===== config.mk =====
export PLATFORM = ihp-sg13g2
export DESIGN_NAME = jedro_1_lsu
export DESIGN_NICKNAME = d
export VERILOG_FILES = /design/src/rtl/jedro_1_defines.sv /design/src/rtl/jedro_1_lsu_ld_align.sv /design/src/rtl/jedro_1_lsu.sv
export SDC_FILE = /design/constraint.sdc
export NUM_CORES = 1
export LEC_CHECK = 0
export BUFFER_PORTS_ARGS = -buffer_cell sg13g2_buf_2
export CAP_MARGIN = 25
export CORE_MARGIN = 20
export CORE_UTILIZATION = 35
export DETAILED_ROUTE_END_ITERATION = 8
export PLACE_DENSITY_LB_ADDON = 0.12
export SYNTH_ARGS = -nofsm -noshare
export SYNTH_HDL_FRONTEND = slang
export SYNTH_SLANG_ARGS = --single-unit

===== constraint.sdc =====
create_clock -name clk_i -period 1.5 [get_ports clk_i]
set_clock_uncertainty 0.2 [all_clocks]
set_input_delay 0.3 -clock clk_i [delete_from_list [all_inputs] [get_ports clk_i]]
set_output_delay 0.3 -clock clk_i [all_outputs]
set_load 0.05 [all_outputs]

===== src/rtl/jedro_1_defines.sv =====
// Shared LSU definitions: ctrl encodings, FSM states and request decode helpers.
package jedro_1_defines;

  typedef enum logic [3:0] {
    LSU_LB  = 4'b0000,
    LSU_LH  = 4'b0001,
    LSU_LW  = 4'b0010,
    LSU_LBU = 4'b0100,
    LSU_LHU = 4'b0101,
    LSU_SB  = 4'b1000,
    LSU_SH  = 4'b1001,
    LSU_SW  = 4'b1010
  } lsu_ctrl_e;

  typedef enum logic {
    LSU_IDLE = 1'b0,
    LSU_WAIT = 1'b1
  } lsu_state_e;

  localparam logic [1:0] LSU_W_BYTE = 2'b00;
  localparam logic [1:0] LSU_W_HALF = 2'b01;
  localparam logic [1:0] LSU_W_WORD = 2'b10;

  // The reserved width code 11 is handled like a word access.
  function automatic logic lsu_misaligned(input logic [3:0] ctrl, input logic [1:0] off);
    logic mis;
    mis = 1'b0;
    if (ctrl[1:0] == LSU_W_HALF) mis = off[0];
    else if (ctrl[1]) mis = (off != 2'b00);
    return mis;
  endfunction

endpackage


===== src/rtl/jedro_1_lsu_ld_align.sv =====
// Combinational load lane select and sign/zero extension; zero latency.
module jedro_1_lsu_ld_align
  import jedro_1_defines::*;
#(
  parameter int DATA_WIDTH = 32
) (
  input  logic [DATA_WIDTH-1:0] rdata_i,
  input  logic [1:0]            offset_i,
  input  logic [1:0]            width_i,
  input  logic                  unsigned_i,
  output logic [DATA_WIDTH-1:0] data_o
);

  logic [7:0]  byte_sel;
  logic [15:0] half_sel;

  always_comb begin
    byte_sel = rdata_i[{offset_i, 3'b000} +: 8];
    half_sel = rdata_i[{offset_i[1], 4'b0000} +: 16];
    unique case (width_i)
      LSU_W_BYTE: data_o = {{(DATA_WIDTH-8){~unsigned_i & byte_sel[7]}}, byte_sel};
      LSU_W_HALF: data_o = {{(DATA_WIDTH-16){~unsigned_i & half_sel[15]}}, half_sel};
      default:    data_o = rdata_i;
    endcase
  end

endmodule


===== src/rtl/jedro_1_lsu.sv =====
// Load/store unit: one outstanding bus access, request edge to stb is 1 cycle, writeback 1 cycle after ack.
// Execute stalls on busy_o; JEDRO_1_LSU_TIMEOUT_EN adds a WAIT-cycle abort counter.
module jedro_1_lsu
  import jedro_1_defines::*;
#(
  parameter int DATA_WIDTH     = 32,
  parameter int ADDR_WIDTH     = 32,
  parameter int TIMEOUT_CYCLES = 16
) (
  input  logic                    clk_i,
  input  logic                    rstn_i,
  input  logic                    ctrl_valid_i,
  input  logic [3:0]              ctrl_i,
  input  logic [ADDR_WIDTH-1:0]   addr_i,
  input  logic [DATA_WIDTH-1:0]   wdata_i,
  input  logic [4:0]              regdest_i,
  output logic                    busy_o,
  output logic                    rf_we_o,
  output logic [DATA_WIDTH-1:0]   rf_wdata_o,
  output logic [4:0]              regdest_o,
  output logic                    misaligned_load_o,
  output logic                    misaligned_store_o,
  output logic                    bus_err_o,
  output logic [DATA_WIDTH/8-1:0] dram_we,
  output logic                    dram_stb,
  output logic [ADDR_WIDTH-1:0]   dram_addr,
  output logic [DATA_WIDTH-1:0]   dram_wdata,
  input  logic [DATA_WIDTH-1:0]   dram_rdata,
  input  logic                    dram_ack,
  input  logic                    dram_err
);

  localparam int NB = DATA_WIDTH / 8;

  lsu_state_e            state_q, state_d;
  logic [NB-1:0]         we_q, we_d;
  logic                  stb_q, stb_d;
  logic [ADDR_WIDTH-1:0] addr_q, addr_d;
  logic [DATA_WIDTH-1:0] wdata_q, wdata_d;
  logic [3:0]            ctrl_q, ctrl_d;
  logic [1:0]            off_q, off_d;
  logic [4:0]            rd_q, rd_d;
  logic                  rf_we_q, rf_we_d;
  logic [DATA_WIDTH-1:0] rf_wdata_q, rf_wdata_d;
  logic                  mis_ld_q, mis_ld_d;
  logic                  mis_st_q, mis_st_d;
  logic                  err_q, err_d;

  logic [NB-1:0]         req_we;
  logic [DATA_WIDTH-1:0] req_wdata;
  logic [DATA_WIDTH-1:0] ld_data;
  logic                  timeout;

  jedro_1_lsu_ld_align #(.DATA_WIDTH(DATA_WIDTH)) u_ld_align (
    .rdata_i    (dram_rdata),
    .offset_i   (off_q),
    .width_i    (ctrl_q[1:0]),
    .unsigned_i (ctrl_q[2]),
    .data_o     (ld_data)
  );

  // Store data is replicated so every enabled lane already carries the right byte.
  always_comb begin
    req_we    = '0;
    req_wdata = wdata_i;
    unique case (ctrl_i[1:0])
      LSU_W_BYTE: begin
        req_wdata = {NB{wdata_i[7:0]}};
        req_we    = NB'(1) << addr_i[1:0];
      end
      LSU_W_HALF: begin
        req_wdata = {(NB/2){wdata_i[15:0]}};
        req_we    = NB'(3) << {addr_i[1], 1'b0};
      end
      default: req_we = '1;
    endcase
    if (!ctrl_i[3]) req_we = '0;
  end

`ifdef JEDRO_1_LSU_TIMEOUT_EN
  localparam int CW = $clog2(TIMEOUT_CYCLES + 1);
  logic [CW-1:0] cnt_q, cnt_d;

  // Held at zero in IDLE, so it starts from zero on every entry to WAIT.
  always_comb begin
    cnt_d = cnt_q;
    if (state_q == LSU_IDLE) cnt_d = '0;
    else if (!dram_ack && !dram_err) cnt_d = cnt_q + 1'b1;
  end

  always_ff @(posedge clk_i) begin
    if (!rstn_i) cnt_q <= '0;
    else         cnt_q <= cnt_d;
  end

  assign timeout = (state_q == LSU_WAIT) && (cnt_q == CW'(TIMEOUT_CYCLES - 1));
`else
  // No abort counter in this build: WAIT lasts until the bus answers.
  if (TIMEOUT_CYCLES < 1) begin : g_timeout_unused
  end
  assign timeout = 1'b0;
`endif

  always_comb begin
    state_d    = state_q;
    we_d       = we_q;
    stb_d      = stb_q;
    addr_d     = addr_q;
    wdata_d    = wdata_q;
    ctrl_d     = ctrl_q;
    off_d      = off_q;
    rd_d       = rd_q;
    rf_we_d    = 1'b0;
    rf_wdata_d = rf_wdata_q;
    mis_ld_d   = 1'b0;
    mis_st_d   = 1'b0;
    err_d      = 1'b0;
    unique case (state_q)
      LSU_IDLE: begin
        if (ctrl_valid_i) begin
          if (lsu_misaligned(ctrl_i, addr_i[1:0])) begin
            mis_st_d = ctrl_i[3];
            mis_ld_d = ~ctrl_i[3];
          end else begin
            state_d = LSU_WAIT;
            stb_d   = 1'b1;
            we_d    = req_we;
            addr_d  = {addr_i[ADDR_WIDTH-1:2], 2'b00};
            wdata_d = req_wdata;
            ctrl_d  = ctrl_i;
            off_d   = addr_i[1:0];
            rd_d    = regdest_i;
          end
        end
      end
      LSU_WAIT: begin
        // An error beats a simultaneous ack.
        if (dram_err || timeout) begin
          state_d = LSU_IDLE;
          stb_d   = 1'b0;
          we_d    = '0;
          err_d   = 1'b1;
        end else if (dram_ack) begin
          state_d = LSU_IDLE;
          stb_d   = 1'b0;
          we_d    = '0;
          if (!ctrl_q[3]) begin
            rf_we_d    = 1'b1;
            rf_wdata_d = ld_data;
          end
        end
      end
      default: state_d = LSU_IDLE;
    endcase
  end

  always_ff @(posedge clk_i) begin
    if (!rstn_i) begin
      state_q    <= LSU_IDLE;
      we_q       <= '0;
      stb_q      <= 1'b0;
      addr_q     <= '0;
      wdata_q    <= '0;
      ctrl_q     <= '0;
      off_q      <= '0;
      rd_q       <= '0;
      rf_we_q    <= 1'b0;
      rf_wdata_q <= '0;
      mis_ld_q   <= 1'b0;
      mis_st_q   <= 1'b0;
      err_q      <= 1'b0;
    end else begin
      state_q    <= state_d;
      we_q       <= we_d;
      stb_q      <= stb_d;
      addr_q     <= addr_d;
      wdata_q    <= wdata_d;
      ctrl_q     <= ctrl_d;
      off_q      <= off_d;
      rd_q       <= rd_d;
      rf_we_q    <= rf_we_d;
      rf_wdata_q <= rf_wdata_d;
      mis_ld_q   <= mis_ld_d;
      mis_st_q   <= mis_st_d;
      err_q      <= err_d;
    end
  end

  assign busy_o             = (state_q == LSU_WAIT);
  assign rf_we_o            = rf_we_q;
  assign rf_wdata_o         = rf_wdata_q;
  assign regdest_o          = rd_q;
  assign misaligned_load_o  = mis_ld_q;
  assign misaligned_store_o = mis_st_q;
  assign bus_err_o          = err_q;
  assign dram_we            = we_q;
  assign dram_stb           = stb_q;
  assign dram_addr          = addr_q;
  assign dram_wdata         = wdata_q;

endmodule

==> results of run 1 <==
area by class of cell:
type                       count  area, µm²  share of cell area [%]
inverter                       6       32.7                   0.197
clock buffer                  49       1500                    9.08
tie                          117        849                    5.13
sequential                   115       5630                    34.0
multi-input combinational    433       4810                    29.0
timing repair buffer         363       3670                    22.1
clock inverter                13       70.8                   0.427
logic make-up after synthesis:
logic type,count (synthesis),synth area share [%]
simple gates,239,19.4
flops,115,50.5
compound gates,110,9.80
mux,84,13.8
buf+inv,63,6.37
other cells,2,0.130
metrics by stage:
step                      TNS (ns)  power (mW)  std cells  setup slack (ns)  utilization (%)
final                            0        9.97       1096            0.0404             53.5
after global routing             0        10.3       1096           0.00308             53.5
after CTS                        0        10.0       1096            0.0399             53.5
after detailed placement    -0.515        5.48        981           -0.0400             45.6
after global placement           0        5.48        981            0.0162             45.6
after floorplan                  0        5.15        728             0.199                -
worst max-delay path by stage:
stage | from | to | slack (ns) | depth (start not counted)
after floorplan | busy_o$_SDFF_PN0_ | rf_wdata_o[10]$_SDFFE_PN0P_ | 0.20 | 6
after global placement | ctrl_i[1] | dram_wdata[10]$_SDFFE_PN0P_ | 0.02 | 7
after detailed placement | ctrl_i[1] | dram_wdata[23]$_SDFFE_PN0P_ | -0.04 | 8
after CTS | dram_err | rf_wdata_o[18]$_SDFFE_PN0P_ | 0.04 | 8
after global routing | dram_rdata[7] | rf_wdata_o[29]$_SDFFE_PN0P_ | 0.003 | 7
final | dram_rdata[7] | rf_wdata_o[26]$_SDFFE_PN0P_ | 0.04 | 7
power groups by stage:
stage	Clock (mW)	Combinational [mW]	Sequential, mW
after detailed placement	0	1.05	4.43
after floorplan	0	0.508	4.64
final	4.43	1.14	4.40
after global routing	4.68	1.23	4.41
after CTS	4.49	1.14	4.40
after global placement	0	1.05	4.43
layer usage:
metal | up-vias | global-route usage (%) | wire, µm
Metal1 | 3050 | - | -
Metal2 | 2470 | 19.7 | 15300
Metal3 | 63 | 13.3 | 13200
Metal4 | 2 | 0.110 | 502
Metal5 | - | 0 | 21
state kept, by name, summed over array words and instances (netlist names):
name                cells
ctrl_q                  4
off_q                   2
dram_wdata             32
bus_err_o               1
dram_addr              30
rf_we_o                 1
misaligned_store_o      1
busy_o                  1
regdest_o               5
dram_we                 4
dram_stb                1
misaligned_load_o       1
rf_wdata_o             32
worst reg2reg max path, stage delays in order (launching register included):
cell and delay [ns]:
dfrbpq_1 0.23, mux4_1 0.30, nor2_2 0.10, buf_1 0.18
o21ai_1 0.13, nor2b_1 0.09
placed cells by master (no fill, tap or decap), drive strengths merged, types with 2 or more instances in the layout:
master	count
nor3	36
inv	19
or4	5
a21oi	26
buf	359
or2	4
a21o	21
tielo	2
nand2b	12
nand4	12
dlygate4sd3	53
nor2	24
tiehi	115
dfrbpq	115
o21ai	55
mux2	83
and2	65
nand2	16
a22oi	8
nand3	18
nor2b	45
what timing repair did:
| item | CTS | global route |
|---|---|---|
| setup endpoints to repair | 0 | 9 |
| hold buffers | 53 | 0 |
| endpoints found under the hold margin | 56 | 0 |
| resized for setup | 0 | 2 |
==> results.yml, run 1 <==
status:
  status: "complete, but fails checks"
  violations: "max-fanout violations"
global_route:
  gr-total-overflow: 0
  track_usage_pct: 8.11
  grt_pass1_wl_um: 43200
  grt_pass1_vias: 6046
  grt_antenna_before_repair: 0
  grt_max_degree: 17
yosys:
  netlist_instances: 613
  ys_ff_latch: 115
  synth_top_cell_by_area: "dfrbpq_1"
  ys_top_cells_by_count: "dfrbpq_1, mux2_1, and2_1, o21ai_1, nor2b_1"
  synthesis.area_mm2: 0.0112
  yosysWarnings: 1
  synthFlopType: "dfrbpq_1"
  yosysUniqueCellTypes: 29
  syn_avg_cell_area_um2: 18.2
  synthTopCellsByArea: "dfrbpq_1, mux2_1, and2_1, o21ai_1, nor2b_1"
  yosysSeqAreaShare_pct: 50.5
  synth_top_area_share_pct: 50.5
  synth.most_common_cell: "dfrbpq_1"
routing:
  wl_per_cell_um: 26.5
  drtAntennaViolNets: 0
  vias: 5585
  postRouteWirelength_um: 29100
  firstDrtPassIters: 4
  vias_per_cell: 5.10
  drtIter0Drc: 231
  drc_errors: 0
die:
  die_w_um: 219
  core_mm2: 0.0310
  dieArea_mm2: 0.0478
  nWellTaps: 0
  die_h_um: 219
  ioPinCount: 221
  start_util_pct: 36.0
  placementRows: 46
cts:
  ctsLongestPathBuffers: 3
  clk-insertion-delay-late_ns: 0.36
  clock_sinks: 115
  htreeDepth: 5
  numCtsBuffers: 49
  cts_setup_buffers: 0
  clk_root_buffer_cell: "buf_8"
  cts_tree: "done"
  clk_pin_slew_ns: 0.02
timing:
  fin_hold_ws_ns: 0.0256
  fanout_violations: 1
  final_max_slew_viol_count: 0
  post-route-min-period_ns: 1.46
  finalSetupViolCount: 0
  rsz0062_at_grt: "no"
  worst_pin_slew_ns: 0.215
  fin_crit_sh_pct: 97.3
  hold_violations: 0
  max_slew_margin_pct: 91.4
  fmax_mhz: 685
finish:
  fillers: 1786
  area_delta_synth_final_pct: 48.4
  n_antenna_cell: 0
  final_area_mm2: 0.0166
  final_nets: 1195
  drive_gt1_share_pct: 26.7
placement:
  gp_congestion: 0.581
  place_area_mm2: 0.0141
  hpwl_um: 23100
  portBuffers: 218
setup_path:
  crit_type: "input pin to flop"
  reg2reg_slack_ns: 0.15
  crit_chain: "dlygate4sd3_1 > buf_2 > mux4_1 > nor2_2 > buf_1 > o21ai_1 > nor2b_1"
  reg2reg_to: "rf_wdata_o[26]$_SDFFE_PN0P_"
  r2r_start: "off_q[1]$_SDFFE_PN0P_"
  reg2regPathDepth: 5
  cp.arrival_ns: 1.51
  endpoint_kind: "flop"
  path_buf_inv: 3
  critPathTopFamily: "buffers and inverters"
  crit_path_max_incr_delay_ns: 0.38
  critPathLaunchType: "input pin"
  crit_slowest_cell: "dlygate4sd3_1"
  cp_max_fo: 8
  required_ns: 1.55
pwr:
  p_sw_share_pct: 19.4
  cell_internal_pwr_mw: 8.04
  power_density_mw_per_mm2: 602
  power_frac_comb_pct: 11.4
  peakVddDrop_mv: 14.3
  seq_power_share_pct: 44.1
  pwr-share-clk_pct: 44.4
  leakagePower_nw: 1020
  p_sw_mw: 1.93
min_path:
  min_to: "dram_wdata[17]$_SDFFE_PN0P_"
  hold_path_class: "input pin to flop"
  hold_depth: 4
  min_from: "wdata_i[17]"
job:
  maxCapViolations: 0
No activity file was read; power rests on OpenSTA's default activity.
==> run 2: changes to the inputs <==
--- a/config.mk
+++ b/config.mk
@@ -5,12 +5,13 @@
 export SDC_FILE = /design/constraint.sdc
 export NUM_CORES = 1
 export LEC_CHECK = 0
-export BUFFER_PORTS_ARGS = -buffer_cell sg13g2_buf_2
+export BUFFER_PORTS_ARGS = -buffer_cell sg13g2_buf_1
 export CAP_MARGIN = 25
 export CORE_MARGIN = 20
 export CORE_UTILIZATION = 35
 export DETAILED_ROUTE_END_ITERATION = 8
 export PLACE_DENSITY_LB_ADDON = 0.12
+export SETUP_SLACK_MARGIN = 0.02
 export SYNTH_ARGS = -nofsm -noshare
 export SYNTH_HDL_FRONTEND = slang
 export SYNTH_SLANG_ARGS = --single-unit
==> results.yml, run 2 (same netlist as run 1, synthesis figures left out) <==
status:
  status: "complete, but fails checks"
  violations: "max-fanout violations"
setup_path:
  crit_chain: "dlygate4sd3_1 > buf_1 > mux4_1 > nor2_2 > buf_2 > o21ai_1 > nor2b_1"
  crit_path_max_incr_delay_ns: 0.38
  crit_type: "input pin to flop"
  critPathTopFamily: "buffers and inverters"
  cp.arrival_ns: 1.45
  critPathLaunchType: "input pin"
  required_ns: 1.55
  crit_slowest_cell: "dlygate4sd3_1"
  path_buf_inv: 3
  endpoint_kind: "flop"
  cp_max_fo: 8
die:
  placementRows: 46
  die_w_um: 219
  ioPinCount: 221
  core_mm2: 0.0310
  nWellTaps: 0
  start_util_pct: 36.0
  dieArea_mm2: 0.0478
  die_h_um: 219
routing:
  vias: 5457
  postRouteWirelength_um: 28500
  vias_per_cell: 5.00
  wl_per_cell_um: 26.1
  drtIter0Drc: 182
  drc_errors: 0
  firstDrtPassIters: 4
  drtAntennaViolNets: 0
timing:
  worst_pin_slew_ns: 0.301
  finalSetupViolCount: 0
  fin_crit_sh_pct: 93.8
  hold_violations: 0
  fanout_violations: 1
  fmax_mhz: 711
  max_slew_margin_pct: 88.0
  rsz0062_at_grt: "no"
  fin_hold_ws_ns: 0.0179
  final_max_slew_viol_count: 0
  setup_slack_ns: 0.0926
  post-route-min-period_ns: 1.41
global_route:
  track_usage_pct: 7.96
  grt_max_degree: 17
  grt_antenna_before_repair: 0
  grt_pass1_vias: 5955
  grt_pass1_wl_um: 42500
  gr-total-overflow: 0
pwr:
  peakVddDrop_mv: 11.5
  power_density_mw_per_mm2: 612
  finalPower_mw: 9.91
  leakagePower_nw: 1020
placement:
  dp_slack_ns: -0.0583
  hpwl_um: 22700
  gp_congestion: 0.577
  portBuffers: 218
finish:
  mostFrequentLayoutCells: "buf_1, dfrbpq_1, tiehi"
  final_nets: 1191
  area_delta_synth_final_pct: 45.2
  drive_gt1_share_pct: 7.97
  n_antenna_cell: 0
  mostFrequentLayoutCell: "buf_1"
cts:
  clk_pin_slew_ns: 0.02
  clk_root_buffer_cell: "buf_8"
  htreeDepth: 5
  clk-insertion-delay-late_ns: 0.37
  cts_tree: "done"
  clock_sinks: 115
  numCtsBuffers: 49
  ctsLongestPathBuffers: 3
min_path:
  hold_path_class: "input pin to flop"
job:
  maxCapViolations: 0
## run 2: cell count changes in the layout (fill, tap and decap cells not counted)
cell           delta
dlygate4sd3_1     -4
nand2b_2          +1
buf_2           -212
nand2b_1          -1
buf_1           +207
buf_8             +5
## run 2: area by class of cell
cell class	count	area, µm²
Inverter	6	32.7
Sequential cell	115	5630
Tie cell	117	849
Clock inverter	13	70.8
Multi-Input combinational cell	433	4810
Fill cell	1829	14800
Timing Repair Buffer	359	3300
Clock buffer	49	1500
## run 2: worst reg2reg max path: cells and delay by family (launching register included)
kind / cells / stage delay [ns]
AO/OA/AOI/OAI: 2 / 0.19
buffers and inverters: 2 / 0.28
flip-flops: 1 / 0.27
multiplexers: 1 / 0.20
AND/OR/NAND/NOR: 1 / 0.08
## run 2: what timing repair did
item	in CTS	in global routing
hold buffers	49	0
setup buffers	0	1
resized for setup	0	3
endpoints found under the setup margin	0	26
hold endpoints to repair	52	0
## run 2: power breakdown
part	internal [mW]	switching [mW]	total, mW
clock network	3.18	1.24	4.42
logic	0.470	0.623	1.09
registers	4.35	0.0533	4.40
## run 2: final timing paths
kind / endpoint / start / slack (ns) / depth (start not counted)
max reg2reg: rf_wdata_o[16]$_SDFFE_PN0P_ / off_q[1]$_SDFFE_PN0P_ / 0.15 / 6
max: rf_wdata_o[16]$_SDFFE_PN0P_ / dram_rdata[7] / 0.09 / 7
min: dram_wdata[17]$_SDFFE_PN0P_ / wdata_i[17] / 0.02 / 4
min reg2reg: dram_wdata[24]$_SDFFE_PN0P_ / dram_wdata[24]$_SDFFE_PN0P_ / 0.09 / 2
## run 2: metal layers
metal | up-vias | global-route usage, % | wire [µm]
Metal5 | - | 0 | 0
Metal4 | 0 | 0 | 333
Metal3 | 50 | 13.4 | 13200
Metal2 | 2371 | 19.1 | 15000
Metal1 | 3036 | - | -
## run 2: per-stage QoR
step	utilization (%)	area, µm²	instances	TNS (ns)
2_1_floorplan	-	12000	728	0
5_1_grt	52.3	16200	1092	0
3_3_place_gp	44.6	13800	980	0
4_1_cts	52.3	16200	1091	0
3_5_place_dp	44.6	13800	980	-0.855
6_report	52.3	16200	1092	0
